<file path="src/rtl/rgb_pkg.sv">
// Shared definitions for the RGBW pixel-word path: word layout, the stream-reset
// word and the arbiter state / source encodings.
package rgb_pkg;

   // Pixel-word layout
   localparam int unsigned bnum_valid        = 31;
   localparam int unsigned bnum_stream_reset = 30;
   localparam int unsigned g_msb             = 23;
   localparam int unsigned g_lsb             = 16;
   localparam int unsigned r_msb             = 15;
   localparam int unsigned r_lsb             = 8;
   localparam int unsigned b_msb             = 7;
   localparam int unsigned b_lsb             = 0;

   localparam logic [31:0] stream_rst_word = 32'hC000_0000;

   // Source encodings as seen on out_active_src
   localparam logic [1:0] src_none = 2'd0;
   localparam logic [1:0] src_a    = 2'd1;
   localparam logic [1:0] src_b    = 2'd2;
   localparam logic [1:0] src_inj  = 2'd3;

   // State values double as the out_active_src encoding
   typedef enum logic [1:0] {
      StIdle      = 2'd0,
      StGrantA    = 2'd1,
      StGrantB    = 2'd2,
      StInjectRst = 2'd3
   } arb_state_e;

   // A valid word that carries the stream-reset flag closes a frame
   function automatic logic is_frame_end(input logic [31:0] word);
      return word[bnum_valid] & word[bnum_stream_reset];
   endfunction

endpackage

</file>
<file path="src/rtl/rgb_frame_timer.sv">
// Idle counter with clear/load and a terminal-count pulse. tc fires on the
// increment that would take the count to LIMIT-1, so the owner can act in the
// same clock; clear and load both take priority over counting.
module rgb_frame_timer #(
   parameter int unsigned LIMIT = 9600,
   parameter int unsigned W     = (LIMIT > 2) ? $clog2(LIMIT) : 1
) (
   input  logic         clk,
   input  logic         rst_n,
   input  logic         clr,
   input  logic         load,
   input  logic [W-1:0] load_val,
   input  logic         inc,
   output logic         tc
);

   logic [W-1:0] cnt;

   // Counter state; saturates at LIMIT-1 so it never wraps
   always_ff @(posedge clk or negedge rst_n) begin
      if (!rst_n) begin
         cnt <= '0;
      end else if (clr) begin
         cnt <= '0;
      end else if (load) begin
         cnt <= load_val;
      end else if (inc && (cnt != W'(LIMIT - 1))) begin
         cnt <= cnt + 1'b1;
      end
   end

   // Terminal-count pulse, suppressed by a same-clock clear or load
   always_comb begin
      tc = inc & ~clr & ~load & (cnt == W'(LIMIT - 2));
   end

endmodule

</file>
<file path="src/rtl/rgb_frame_arb.sv">
// Frame-boundary arbiter between two pixel-word sources feeding one FIFO write
// port. Sources are switched only between frames; a stalled or disabled frame is
// closed with an injected stream-reset word.
module rgb_frame_arb
   import rgb_pkg::*;
#(
   parameter int unsigned FRAME_TIMEOUT = 9600,
   parameter int unsigned INJ_CNT_W     = 8
) (
   input  logic                 clk,
   input  logic                 rst_n,
   input  logic                 in_enable,
   input  logic [1:0]           in_src_mode,
   input  logic                 in_a_valid,
   input  logic [31:0]          in_a_data,
   output logic                 out_a_ready,
   input  logic                 in_b_valid,
   input  logic [31:0]          in_b_data,
   output logic                 out_b_ready,
   input  logic                 in_wr_fifo_full,
   output logic                 out_wr_fifo_en,
   output logic [31:0]          out_wr_fifo_data,
   output logic [1:0]           out_active_src,
   output logic [INJ_CNT_W-1:0] out_inject_cnt
);

   localparam int unsigned TimerW = (FRAME_TIMEOUT > 2) ? $clog2(FRAME_TIMEOUT) : 1;

   arb_state_e state;
   logic       rr_next;   // 0 = A, 1 = B
   logic       cur_src;   // source of the frame in progress, 0 = A, 1 = B

   logic        granted;
   logic        accept;
   logic [31:0] word;
   logic        timeout;
   logic        idle_go;
   logic        idle_sel;

   // Handshake and FIFO write path, zero latency from the inputs
   always_comb begin
      granted          = (state == StGrantA) || (state == StGrantB);
      out_a_ready      = (state == StGrantA) & in_enable & ~in_wr_fifo_full;
      out_b_ready      = (state == StGrantB) & in_enable & ~in_wr_fifo_full;
      word             = (state == StGrantB) ? in_b_data : in_a_data;
      accept           = (out_a_ready & in_a_valid) | (out_b_ready & in_b_valid);
      out_wr_fifo_en   = 1'b0;
      out_wr_fifo_data = '0;
      if ((state == StInjectRst) && !in_wr_fifo_full) begin
         out_wr_fifo_en   = 1'b1;
         out_wr_fifo_data = stream_rst_word;
      end else if (accept && word[bnum_valid]) begin
         out_wr_fifo_en   = 1'b1;
         out_wr_fifo_data = word;
      end
   end

   // Source selection out of IDLE; mode is only looked at here
   always_comb begin
      idle_go  = 1'b0;
      idle_sel = 1'b0;
      unique case (in_src_mode)
         2'd0: begin
            idle_go  = in_a_valid;
            idle_sel = 1'b0;
         end
         2'd1: begin
            idle_go  = in_b_valid;
            idle_sel = 1'b1;
         end
         default: begin
            if (rr_next ? in_b_valid : in_a_valid) begin
               idle_go  = 1'b1;
               idle_sel = rr_next;
            end else if (rr_next ? in_a_valid : in_b_valid) begin
               idle_go  = 1'b1;
               idle_sel = ~rr_next;
            end
         end
      endcase
   end

   // Idle clocks inside a granted frame; cleared outside GRANT and on any accept
   rgb_frame_timer #(
      .LIMIT (FRAME_TIMEOUT),
      .W     (TimerW)
   ) u_timer (
      .clk      (clk),
      .rst_n    (rst_n),
      .clr      (~granted | accept),
      .load     (1'b0),
      .load_val ({TimerW{1'b0}}),
      .inc      (granted),
      .tc       (timeout)
   );

   // Arbitration FSM with round-robin pointer and injected-reset counter
   always_ff @(posedge clk or negedge rst_n) begin
      if (!rst_n) begin
         state          <= StIdle;
         rr_next        <= 1'b0;
         cur_src        <= 1'b0;
         out_inject_cnt <= '0;
      end else begin
         unique case (state)
            StIdle: begin
               if (in_enable && idle_go) begin
                  cur_src <= idle_sel;
                  state   <= idle_sel ? StGrantB : StGrantA;
               end
            end
            StGrantA, StGrantB: begin
               if (!in_enable) begin
                  state <= StInjectRst;
               end else if (accept && is_frame_end(word)) begin
                  state   <= StIdle;
                  rr_next <= ~cur_src;
               end else if (timeout) begin
                  state <= StInjectRst;
               end
            end
            StInjectRst: begin
               if (!in_wr_fifo_full) begin
                  state   <= StIdle;
                  rr_next <= ~cur_src;
                  if (out_inject_cnt != {INJ_CNT_W{1'b1}}) begin
                     out_inject_cnt <= out_inject_cnt + 1'b1;
                  end
               end
            end
            default: state <= StIdle;
         endcase
      end
   end

   assign out_active_src = state;

endmodule

</file>
<file path="config.mk">
export PLATFORM = ihp-sg13g2
export DESIGN_NAME = rgb_frame_arb
export DESIGN_NICKNAME = d
export VERILOG_FILES = /design/src/rtl/rgb_pkg.sv /design/src/rtl/rgb_frame_timer.sv /design/src/rtl/rgb_frame_arb.sv
export SDC_FILE = /design/constraint.sdc
export NUM_CORES = 1
export LEC_CHECK = 0
export BUFFER_PORTS_ARGS = -buffer_cell sg13g2_buf_1
export CORE_ASPECT_RATIO = 1.75
export CORE_UTILIZATION = 53
export CTS_CLUSTER_DIAMETER = 50
export DETAILED_ROUTE_END_ITERATION = 6
export GPL_ROUTABILITY_DRIVEN = 0
export HOLD_SLACK_MARGIN = 0.1
export PLACE_DENSITY = 0.88
export SLEW_MARGIN = 20
export SYNTH_ARGS = -nofsm -noshare
export SYNTH_HDL_FRONTEND = slang
export SYNTH_HIERARCHICAL = 1
export SYNTH_SLANG_ARGS = --single-unit
</file>
<file path="constraint.sdc">
create_clock -name clk -period 4.3 [get_ports clk]
set_input_delay 0.43 -clock clk [delete_from_list [all_inputs] [get_ports clk]]
set_output_delay 0.43 -clock clk [all_outputs]
set_load 0.01 [all_outputs]
</file>
* After elaboration in Yosys (flattened, before gate mapping) *
Cells that the tools add are included.

cells by class
  multiplexer cells = 26
  bitwise operators = 16
  equality and inequality tests = 12
  add/sub/neg operators = 2
  reduce and logical (&&, ||, !) cells = 16

operator list
  cell                                                             count
  32-bit 2-to-1 mux                                                3
  14-bit 2-to-1 mux                                                2
  14-bit by 1-bit adder with 14-bit output, second input constant  1
  14-bit == test, second input constant                            1
  14-bit inequality test, second input constant                    1
  2-bit 2-to-1 mux                                                 6
  1-bit 2-to-1 mux                                                 11
  1-bit AND                                                        9
  8-bit by 1-bit adder with 8-bit output, second input constant    1
  2-bit inequality test, second input constant                     4
  8-bit inequality test, second input constant                     1
  1-bit case mux with 2 select lines                               3
  2-bit case mux with 3 select lines                               1
  3-bit AND reduction                                              2
  1-bit logical AND                                                5
  1-bit NOT                                                        5
  2-bit by 1-bit == test with 1-bit output, second input constant  2
  2-bit == test, second input constant                             2
  2-bit logical NOT                                                2
  4-bit inequality test, second input constant                     1
  4-bit AND reduction                                              1
  2-bit nonzero test                                               2
  1-bit OR                                                         2
  2-bit AND reduction                                              1
  3 further kinds                                                  3

storage, ports and cells
  logic and storage cells = 77
  bits in registers = 26
  output and inout bits = 45

* Depth between registers and ports, before layout *
Gate-level depths: netlist of the first run.

  depth after elaboration = 13
  gate-level depth with buffers = 11
  mapped depth without buffers = 10

* By module *
Netlist of the first run, hierarchy kept.

modules (own cells, without submodules)
  module           cells each  instances  area each (um2)
  rgb_frame_arb    197         1          2271.5
  rgb_frame_timer  111         1          1609.4

* Worst setup path before layout of the first run *
No wires, ideal clock.

  kind = reg2reg
  start = register state[0] (netlist: out_active_src[0])
  end = register u_timer.cnt[13]
  period minus slack after synthesis = 1443 ps
  setup slack = 2857 ps
  library setup time = 123 ps
  path buffers = 3
  arrival = 1320 ps
  cell stages (with the launch flop) = 11
  path through = dfrbpq_1 nand2b_1 buf_4 buf_1 nand2_1 nand3_1 buf_4 nor4_2 nand3_1 xor2_1 a21oi_1

RTL lines
  element                                                                           line                   RTL
  from (decl)                                                                       rgb_frame_arb.sv:29    arb_state_e state;
  from (signal assigned)                                                            rgb_frame_arb.sv:100   state <= StIdle;
  from (signal assigned)                                                            rgb_frame_arb.sv:109   state <= idle_sel ? StGrantB : StGrantA;
  from (signal assigned)                                                            rgb_frame_arb.sv:114   state <= StInjectRst;
  2-bit by 1-bit == test with 1-bit output / 2-bit == test (equally long branches)  rgb_frame_arb.sv:42    granted = (state == StGrantA) || (state == StGrantB);
  1-bit logical OR *                                                                rgb_frame_arb.sv:42
  named net granted                                                                 rgb_frame_arb.sv:33    logic granted;
  1-bit NOT                                                                         rgb_frame_arb.sv:90    .clr (~granted | accept),
  1-bit OR                                                                          rgb_frame_arb.sv:90
  14-bit 2-to-1 mux / 2-bit nonzero test (equally long branches)                    n/a
  to (signal assigned)                                                              rgb_frame_timer.sv:26  cnt <= load_val;
  to (signal assigned)                                                              rgb_frame_timer.sv:28  cnt <= cnt + 1'b1;
  to (decl)                                                                         rgb_frame_timer.sv:17  logic [W-1:0] cnt;

Mark *: on every way through the listed nets, which the timed path passes. The rest lies on a longest branch.
A chain may end at the register's enable or synchronous reset.

* Worst setup path in the final report of the first run *
  start = register state[0] (netlist: out_active_src[0])
  end = output port out_wr_fifo_data[21]

on the way
  cells in the longest elaborated chain, start to end = 8

ends and longest elaborated chain
  element                                                                           line                                                           RTL
  2-bit by 1-bit == test with 1-bit output / 2-bit == test (equally long branches)  rgb_frame_arb.sv:43, rgb_frame_arb.sv:44, rgb_frame_arb.sv:45
  1-bit AND (on tied branches) (2 in series)                                        rgb_frame_arb.sv:43, rgb_frame_arb.sv:44
  1-bit AND                                                                         rgb_frame_arb.sv:46                                            accept = (out_a_ready & in_a_valid) | (out_b_ready & in_b_valid);
  1-bit OR                                                                          rgb_frame_arb.sv:46
  1-bit logical AND                                                                 rgb_frame_arb.sv:52                                            end else if (accept && word[bnum_valid]) begin
  32-bit 2-to-1 mux                                                                 rgb_frame_arb.sv:52
  32-bit 2-to-1 mux *                                                               rgb_frame_arb.sv:49                                            if ((state == StInjectRst) && !in_wr_fifo_full) begin
  to (decl)                                                                         rgb_frame_arb.sv:22                                            output logic [31:0] out_wr_fifo_data,

Mark *: on every way between the ends. The rest lies on a longest branch, timed or not.

==> impl_metrics.ini, run 1 <==
[status]
status = finished clean

[drt]
drtIter0Drc = 161
drt_wl_total_microns = 9820
metal2_length_microns = 4940
metal4WireLength_microns = 456
detailroute.wirelength.metal3_microns = 4420
per_cell_via_count_in_the_routed_design = 5.62
firstDrtPassIters = 4
detail_route.drc_violations = 0
vias = 2523
detail_route.wl_per_cell_microns = 21.9
final_antenna_net_count = 0

[setup_path]
cp_max_fo = 8
setup.reg_to_reg.worst_slack_ns = 2.52
max_stage_delay_ns = 0.23
critical_path.slowest_cell = sg13g2_dfrbpq_1
criticalPathCategory = reg2out
critical_path.reg2reg.startpoint = out_active_src[0]
rr_endpoint = u_timer/cnt[13]
worst_r2r_path_depth = 9
worst-endpoint-arrival_ns = 1.55
endpoint = out_wr_fifo_data[21]
worstPathCellList = buf_1 -> nand2b_1 -> buf_1 -> buf_1 -> buf_1 -> nand2_1 -> a21oi_1 -> buf_1
worstSetupEndpointType = primary output
worst_setup_path_start_kind = flip-flop
worst_path_most_repeated_cell = sg13g2_buf_1
worst-path-stages = 8
cp.buffers_inverters = 5
worst_ep_required_time_ns = 3.87
cpLargestDelayFamily = buffers and inverters
cp-startpoint = out_active_src[0]

[worst_hold_path]
min_path_type = reg2reg

[placement]
post_place_cells = 442
dp_worst_setup_slack_ns = 2.51
placedInstanceArea_sq_um = 4810
port_buffers = 116
place_hpwl_microns = 8510

[cells_and_area]
finish.instance_area_sq_um = 4900
layout.cells.most_common_list = 136 x sg13g2_buf_1, 81 x sg13g2_nand2_1, 51 x sg13g2_a21oi_1, 26 x sg13g2_dfrbpq_1
proportion_of_layout_cells_with_a_drive_suffix_above_1_pct = 2.90
most_common_cell_after_layout_fill_and_taps_aside = sg13g2_buf_1
nets = 521
area.growth.synth_to_final_pct = 26.2
n_antenna_cell = 0
final_cells = 449

[flow_run]
timing.max_cap.violations = 0

[clock_tree]
cts_inserted_buffers = 5
post_cts_resize_count = 0
cts.sinks = 26
clockRootBuffer = sg13g2_buf_4
worstSkewPairLatency_ns = 0.19
tritoncts_clock_tree = built
clkTransAtPathRegs_ns = 0.04
cts_hold_repair.buffers = 0
post-cts-setup-buffers = 0
htree_num_levels = 2
max-clock-path-buffers = 2

[timing]
fin_crit_sh_pct = 46.0
hold_fails_final_rpt = 0
setup_viol_count_final = 0
drv_slew = 0
timing.fmax_mhz = 505
max_slew_margin_pct = 88.9
worst-slew-pin-transition_ns = 0.278
drv_fanout = 0
layout_setup_ws_ns = 2.32
layout_min_cycle_time_ns = 1.98
rsz0062_at_grt = false
setup_total_negative_slack_ns = 0
skew_ns = 0.00559

[floorplan]
chipWidth_microns = 99.7
taps = 0
floorplan.initialDensity_pct = 55.0
dieHeight_microns = 148
core_sq_um = 7050
fp-row-count = 29
pin_count = 117
dieArea_sq_um = 14800

[global_routing]
grt_antenna_before_repair = 0
grt_pass1_wl_microns = 15600
globalRouteOverflowTotal = 0
globalRouteTotalUtil_pct = 9.52
grt_start_max_net_pins = 11
grt_pass1_vias = 2465

[logic_synthesis]
postSynth.topFlopCell = sg13g2_dfrbpq_1
post_synth_mux_area_share_pct = 3.83
post_synthesis_mean_instance_area_sq_um = 12.6
yosys_register_bits = 26
area_share_of_and_or_nand_nor_cells_after_synthesis_pct = 35.1
synth_cell_type_count = 36
synth_seq_area_share_pct = 32.8
main_combinational_cell_family_by_area_after_synthesis = simple AND/OR/NAND/NOR gates
synthesis.area_sq_um = 3880
synth_xor_xnor_area_share_pct = 2.24
synthCells = 308
synth-compound-area-share_pct = 19.8
yosysWarningCount = 4

[power_and_ir_drop]
max-vdd-ir-drop_mv = 1.79
static-leakage-power_nw = 151
power.density_nw_per_um2 = 200
total_power_mw = 0.977
==> state kept, by name (all words and copies together) (netlist names) <==
register        flops
out_inject_cnt      8
rr_next             1
out_active_src      2
u_timer/cnt        14
cur_src             1
==> where the power goes <==
part | switching (mW) | internal [mW]
sequential | 0.0577 | 0.445
combinational | 0.224 | 0.157
clock | 0.0485 | 0.0443
==> routing by layer <==
layer   up-vias  part of all wire [%]  global-route usage (%)
Metal5        -                     0                       0
Metal3       99                    45                    14.7
Metal1     1333                     -                       -
Metal2     1091                    50                    24.3
Metal4        0                   4.6                       0
==> Yosys cell counts, drive strengths merged (2+ instances only) <==
| cell type | n | area (sq um) |
|---|---|---|
| nor4 | 7 | 98.0 |
| mux2 | 6 | 111 |
| a221oi | 3 | 43.5 |
| and4 | 2 | 29.0 |
| nand4 | 2 | 21.8 |
| a22oi | 4 | 43.4 |
| and3 | 3 | 38.1 |
| dfrbpq | 26 | 1270 |
| nand3b | 4 | 50.8 |
| a21oi | 52 | 477 |
| nand2b | 13 | 118 |
| o21ai | 14 | 127 |
| nand2 | 83 | 610 |
| and2 | 6 | 54.4 |
| inv | 13 | 70.8 |
| xnor2 | 2 | 29.0 |
| a21o | 6 | 76.2 |
| nor2b | 3 | 27.2 |
| or2 | 2 | 18.1 |
| nor3 | 7 | 70.8 |
| xor2 | 4 | 58.1 |
| buf | 17 | 163 |
| nand3 | 8 | 72.6 |
| nor2 | 17 | 127 |
==> cell families (layout without fill, tap and decap cells) <==
kind of cell / count (synthesis) / in the layout
flip-flops: 26 / 26
AO/OA/AOI/OAI: 79 / 79
other: 1 / 16
multiplexers: 7 / 7
buffers and inverters: 30 / 156
XOR/XNOR: 6 / 6
AND/OR/NAND/NOR: 159 / 159
==> tightest hold or removal path, stage by stage, from the launching register on <==
cell	delay, ns
sg13g2_dfrbpq_1	0.18
sg13g2_inv_1	0.04
sg13g2_a22oi_1	0.06
==> worst min path at each step <==
stage          startpoint  endpoint  cells after the start
5_1_grt           cur_src   cur_src                      2
4_1_cts           cur_src   cur_src                      2
3_5_place_dp      cur_src   cur_src                      2
3_3_place_gp      cur_src   cur_src                      2
6_report          cur_src   cur_src                      2
2_1_floorplan     cur_src   cur_src                      2
==> final cells by class <==
type | count | area, sq um
clock buffer | 5 | 72.6
timing repair buffer | 136 | 987
clock inverter | 2 | 10.9
multi-input combinational | 251 | 2370
fill | 385 | 2150
tie | 16 | 116
sequential | 26 | 1270
inverter | 13 | 70.8
==> stage by stage <==
step           hold WS, ns  util [%]
6_report             0.316      69.5
5_1_grt              0.349      69.5
4_1_cts              0.318      69.5
3_5_place_dp         0.305      68.3
3_3_place_gp         0.293      68.3
2_1_floorplan        0.279         -
No activity file was read; power rests on OpenSTA's default activity.
==> run 2, diff against run 1 <==
--- a/config.mk
+++ b/config.mk
@@ -5,14 +5,15 @@
 export SDC_FILE = /design/constraint.sdc
 export NUM_CORES = 1
 export LEC_CHECK = 0
+export ABC_AREA = 1
 export BUFFER_PORTS_ARGS = -buffer_cell sg13g2_buf_1
 export CORE_ASPECT_RATIO = 1.75
-export CORE_UTILIZATION = 53
+export CORE_UTILIZATION = 48
 export CTS_CLUSTER_DIAMETER = 50
 export DETAILED_ROUTE_END_ITERATION = 6
 export GPL_ROUTABILITY_DRIVEN = 0
 export HOLD_SLACK_MARGIN = 0.1
-export PLACE_DENSITY = 0.88
+export PLACE_DENSITY = 0.82
 export SLEW_MARGIN = 20
 export SYNTH_ARGS = -nofsm -noshare
 export SYNTH_HDL_FRONTEND = slang
==> constraint.sdc (replaced) <==
create_clock -name clk -period 2 [get_ports clk]
set_input_delay 0.2 -clock clk [delete_from_list [all_inputs] [get_ports clk]]
set_output_delay 0.2 -clock clk [all_outputs]
set_load 0.01 [all_outputs]
==> impl_metrics.ini, run 2 <==
[logic_synthesis]
synthesis.area_sq_um = 3750
postSynth.topFlopCell = sg13g2_dfrbpq_1
area_share_of_and_or_nand_nor_cells_after_synthesis_pct = 35.0
synth_xor_xnor_area_share_pct = 3.10
yosys.area.top_type = sg13g2_dfrbpq_1
synth_cell_type_count = 26
post_synth_mux_area_share_pct = 0
synth-compound-area-share_pct = 19.7
yosysWarningCount = 4
synth_top_area_share_pct = 34.0
main_combinational_cell_family_by_area_after_synthesis = simple AND/OR/NAND/NOR gates
synth_top_cells_by_count = 96 x sg13g2_nand2_1, 46 x sg13g2_a21oi_1, 31 x sg13g2_inv_1
synth_seq_area_share_pct = 34.0
synth.area.top_cells = sg13g2_dfrbpq_1 34%, sg13g2_nand2_1 19%, sg13g2_a21oi_1 11%, sg13g2_o21ai_1 5.1%, sg13g2_nand3_1 4.6%
synthCells = 324
yosysMostFrequentCell = sg13g2_nand2_1
yosys_register_bits = 26
post_synthesis_mean_instance_area_sq_um = 11.6

[global_routing]
grt_antenna_before_repair = 0
globalRouteOverflowTotal = 0
grt_pass1_vias = 2426
grt_start_max_net_pins = 14
globalRouteTotalUtil_pct = 9.04
grt_pass1_wl_microns = 15600

[drt]
firstDrtPassIters = 4
detail_route.drc_violations = 0
detail_route.wl_per_cell_microns = 20.7
final_antenna_net_count = 0
drtIter0Drc = 161
per_cell_via_count_in_the_routed_design = 5.36
drt_wl_total_microns = 9790
vias = 2532

[flow_run]
timing.max_cap.violations = 0

[timing]
setup_viol_count_final = 0
fin_crit_sh_pct = 88.7
layout_min_cycle_time_ns = 1.77
skew_ns = 0.00322
hold_fails_final_rpt = 0
worst-slew-pin-transition_ns = 0.539
setup_total_negative_slack_ns = 0
timing.fmax_mhz = 563
rsz0062_at_grt = false
max_slew_margin_pct = 78.5
drv_slew = 0
layout_setup_ws_ns = 0.225
drv_fanout = 0

[floorplan]
core_sq_um = 7510
pin_count = 117
chipWidth_microns = 102
taps = 0
dieHeight_microns = 152
dieArea_sq_um = 15500
fp-row-count = 30
floorplan.initialDensity_pct = 49.9

[setup_path]
worst_path_most_repeated_cell = sg13g2_buf_1
worstSetupEndpointType = primary output
worstPathCellList = inv_2 -> nor2_2 -> buf_1 -> buf_2 -> buf_1 -> buf_1 -> buf_1 -> nand2_1 -> a21oi_1 -> buf_1
worst_ep_required_time_ns = 1.80
worst_setup_path_start_kind = flip-flop
cp_max_fo = 8
max_stage_delay_ns = 0.22
criticalPathCategory = reg2out
worst-endpoint-arrival_ns = 1.57
critical_path.slowest_cell = sg13g2_dfrbpq_1

[cells_and_area]
layout.cells.most_common_list = 137 x sg13g2_buf_1, 96 x sg13g2_nand2_1, 46 x sg13g2_a21oi_1, 33 x sg13g2_inv_1, 26 x sg13g2_dfrbpq_1
proportion_of_layout_cells_with_a_drive_suffix_above_1_pct = 4.24
largest_register_ffs = 14
nets = 544
n_antenna_cell = 0
area.growth.synth_to_final_pct = 29.1
finish.instance_area_sq_um = 4840
final_cells = 472
regMostFlops = u_timer/cnt
most_common_cell_after_layout_fill_and_taps_aside = sg13g2_buf_1

[placement]
post_place_cells = 465
port_buffers = 116
dp_worst_setup_slack_ns = 0.395
place_hpwl_microns = 8420
placedInstanceArea_sq_um = 4760

[clock_tree]
clkTransAtPathRegs_ns = 0.05
post-cts-setup-buffers = 0
cts.sinks = 26
worstSkewPairLatency_ns = 0.20
clockRootBuffer = sg13g2_buf_4
max-clock-path-buffers = 2
tritoncts_clock_tree = built
cts_inserted_buffers = 5
htree_num_levels = 2

[status]
status = finished clean

[power_and_ir_drop]
power.share.combinational_pct = 41.9
max-vdd-ir-drop_mv = 10.7
power.density_nw_per_um2 = 466
power.switching_mw = 0.834
static-leakage-power_nw = 181
sequentialPowerShare_pct = 48.8
power.share.clock_pct = 9.3
p_int_mw = 1.42
power_switching_share_pct = 37.0

[worst_hold_path]
min_path_type = in2async
-- run 2: worst max-delay path: cells and delay by family, from the launching register on --
| kind | cells | cell delay [ns] |
|---|---|---|
| AO/OA/AOI/OAI | 1 | 0.08 |
| buffers and inverters | 7 | 0.94 |
| flip-flops | 1 | 0.22 |
| AND/OR/NAND/NOR | 2 | 0.13 |
-- run 2: worst paths after layout --
path | from | to | slack [ns] | cells past startpoint
min in group clk | cur_src | rr_next | 0.29 | 1
min reg2reg | cur_src | rr_next | 0.29 | 1
max in group asynchronous | rst_n | u_timer/cnt[5] | 1.43 | 2
max reg2reg | out_active_src[0] | u_timer/cnt[5] | 0.36 | 12
min | rst_n | u_timer/cnt[12] | 0.27 | 1
max | out_active_src[1] | out_wr_fifo_data[4] | 0.23 | 10
-- run 2: logic make-up (layout without fill, tap and decap cells) --
logic type | Yosys count | in the layout
AO/OA/AOI/OAI | 79 | 79
XOR/XNOR | 8 | 8
buffers and inverters | 47 | 178
flip-flops | 26 | 26
other | 1 | 18
AND/OR/NAND/NOR | 163 | 163
-- run 2: area by class of cell --
cell class | count | area, sq um
timing repair buffer | 138 | 1000
clock buffer | 5 | 72.6
inverter | 33 | 183
multi-input combinational | 250 | 2170
clock inverter | 2 | 10.9
tie | 18 | 131
sequential | 26 | 1270
fill | 447 | 2670
-- run 2: through the flow --
stage	utilization [%]	hold slack, ns	power (mW)
final	64.4	0.271	2.26
after global routing	64.4	0.274	2.43
after floorplan	-	0.258	1.76
after CTS	64.4	0.275	2.25
after detailed placement	63.3	0.285	2.04
after global placement	63.3	0.279	2.01
-- run 2: what timing repair did --
item                       in CTS  in global routing
resized for setup               0                  1
setup endpoints to repair       0                  4
hold buffers                    0                  0
-- run 2: layer usage --
| layer | global-route usage [%] | wire length (microns) | vias to the layer above |
|---|---|---|---|
| Metal1 | - | - | 1365 |
| Metal2 | 26.0 | 5500 | 1103 |
| Metal4 | 0.532 | 392 | 0 |
| Metal5 | 0 | 0 | - |
| Metal3 | 11.7 | 3900 | 64 |
-- run 2: power by group through the flow --
| stage | Clock, mW | Combinational (mW) | Sequential [mW] |
|---|---|---|---|
| 2_1_floorplan | 0 | 0.658 | 1.10 |
| 3_3_place_gp | 0 | 0.906 | 1.10 |
| 3_5_place_dp | 0 | 0.929 | 1.11 |
| 4_1_cts | 0.213 | 0.936 | 1.10 |
| 5_1_grt | 0.236 | 1.08 | 1.12 |
| 6_report | 0.209 | 0.946 | 1.10 |
==> run 3, diff against run 2 <==
--- a/config.mk
+++ b/config.mk
@@ -5,10 +5,9 @@
 export SDC_FILE = /design/constraint.sdc
 export NUM_CORES = 1
 export LEC_CHECK = 0
-export ABC_AREA = 1
 export BUFFER_PORTS_ARGS = -buffer_cell sg13g2_buf_1
 export CORE_ASPECT_RATIO = 1.75
-export CORE_UTILIZATION = 48
+export CORE_UTILIZATION = 49
 export CTS_CLUSTER_DIAMETER = 50
 export DETAILED_ROUTE_END_ITERATION = 6
 export GPL_ROUTABILITY_DRIVEN = 0
==> impl_metrics.ini, run 3 (synthesis gave the netlist of run 1 again) <==
[global_routing]
globalRouteOverflowTotal = 0
grt_start_max_net_pins = 11
grt_pass1_vias = 2441
globalRouteTotalUtil_pct = 9.02
grt_pass1_wl_microns = 15700
grt_antenna_before_repair = 0

[power_and_ir_drop]
max-vdd-ir-drop_mv = 6.60
static-leakage-power_nw = 185
total_power_mw = 2.12
power.density_nw_per_um2 = 432

[clock_tree]
clkTransAtPathRegs_ns = 0.05
post-cts-setup-buffers = 0
max-clock-path-buffers = 2
clockRootBuffer = sg13g2_buf_4
cts_inserted_buffers = 5
post_cts_resize_count = 0
tritoncts_clock_tree = built
worstSkewPairLatency_ns = 0.19
cts_hold_repair.buffers = 0
htree_num_levels = 2
cts.sinks = 26

[drt]
metal2_length_microns = 5350
detail_route.drc_violations = 0
top_layer = Metal4
drt_wl_total_microns = 10100
detailroute.wirelength.metal3_microns = 4440
per_cell_via_count_in_the_routed_design = 5.67
drtIter0Drc = 187
detail_route.wl_per_cell_microns = 22.5
firstDrtPassIters = 4
final_antenna_net_count = 0
metal4WireLength_microns = 320
vias = 2551

[setup_path]
worst_ep_required_time_ns = 2.07
criticalPathCategory = reg2reg
cp.buffers_inverters = 3
critical_path.slowest_cell = sg13g2_dfrbpq_1
worst-endpoint-arrival_ns = 1.83
worstPathCellList = buf_1 -> nand3b_1 -> a21oi_2 -> a21o_1 -> nor2_1 -> inv_1 -> nor4_1 -> inv_1 -> a21oi_1 -> a22oi_1 -> a22oi_1
cp_max_fo = 7
worstSetupEndpointType = flip-flop
max_stage_delay_ns = 0.26
cpLargestDelayFamily = simple AND/OR/NAND/NOR gates
worst_setup_path_start_kind = flip-flop

[floorplan]
pin_count = 117
dieArea_sq_um = 15600
dieHeight_microns = 153
taps = 0
floorplan.initialDensity_pct = 51.3
core_sq_um = 7570
fp-row-count = 30
chipWidth_microns = 102

[timing]
setup_viol_count_final = 0
rsz0062_at_grt = false
setup_total_negative_slack_ns = 0
max_slew_margin_pct = 88.2
drv_slew = 0
fin_crit_sh_pct = 88.1
hold_fails_final_rpt = 0
timing.fmax_mhz = 567
worst-slew-pin-transition_ns = 0.296
skew_ns = 0.00502
layout_min_cycle_time_ns = 1.76
drv_fanout = 0

[cells_and_area]
layout.cells.most_common_list = 136 x sg13g2_buf_1, 81 x sg13g2_nand2_1, 51 x sg13g2_a21oi_1, 26 x sg13g2_dfrbpq_1
most_common_cell_after_layout_fill_and_taps_aside = sg13g2_buf_1
finish.utilization_pct = 64.8
regMostFlops = u_timer/cnt
multiInputGateArea_sq_um = 2370
largest_register_ffs = 14
final_cells = 450
ff_latch_area_sq_um = 1270
proportion_of_layout_cells_with_a_drive_suffix_above_1_pct = 3.11
n_antenna_cell = 0
nFillCells = 409
area.growth.synth_to_final_pct = 26.4
nets = 522

[placement]
place_hpwl_microns = 8570
port_buffers = 116
post_place_cells = 443

[flow_run]
timing.max_cap.violations = 0

[worst_hold_path]
min_path_type = in2async

[status]
status = finished clean
## run 3: cell types whose count changed in the layout (fill, tap and decap cells not counted), sizes merged, moves of 7 or more
cell    previous run  this run
nand2b             3        13
nor2              25        17
a22oi             12         4
inv               35        15
nand3             19         8
o21ai             21        14
nand2            100        83
## run 3: metal layers
metal / up-vias / global-route usage, %
Metal1: 1337 / -
Metal2: 1145 / 24.6
Metal3: 69 / 13.0
Metal4: 0 / 0
Metal5: - / 0
## run 3: path summary, 6_finish.rpt
path                                   start                 to  slack, ns  cells after the start
max                        out_active_src[1]  out_active_src[0]       0.24                     11
min                                    rst_n  out_inject_cnt[7]       0.26                      1
max reg2reg                out_active_src[1]  out_active_src[0]       0.24                     11
min reg2reg                          cur_src            cur_src       0.31                      2
max in group asynchronous              rst_n     u_timer/cnt[6]       1.26                      3
min in group clk                  in_a_valid  out_active_src[1]       0.29                      3
## run 3: area by class of cell
| type | count | area share [%] |
|---|---|---|
| Timing Repair Buffer | 137 | 20.3 |
| Clock inverter | 2 | 0.222 |
| Tie cell | 16 | 2.37 |
| Sequential cell | 26 | 26.0 |
| Inverter | 13 | 1.44 |
| Multi-Input combinational cell | 251 | 48.2 |
| Clock buffer | 5 | 1.48 |
## run 3: through the flow
step           instance area (sq um)  hold slack [ns]  setup slack [ns]
6_report                        4910            0.264             0.238
3_5_place_dp                    4820            0.295             0.271
2_1_floorplan                   3990            0.279             0.557
5_1_grt                         4910            0.265            0.0945
4_1_cts                         4910            0.262             0.245
3_3_place_gp                    4820            0.292             0.376
## run 3: report_power, final
| group | internal, mW | switching (mW) |
|---|---|---|
| registers | 0.956 | 0.126 |
| clock network | 0.0955 | 0.112 |
| logic | 0.341 | 0.488 |
| total | 1.39 | 0.726 |
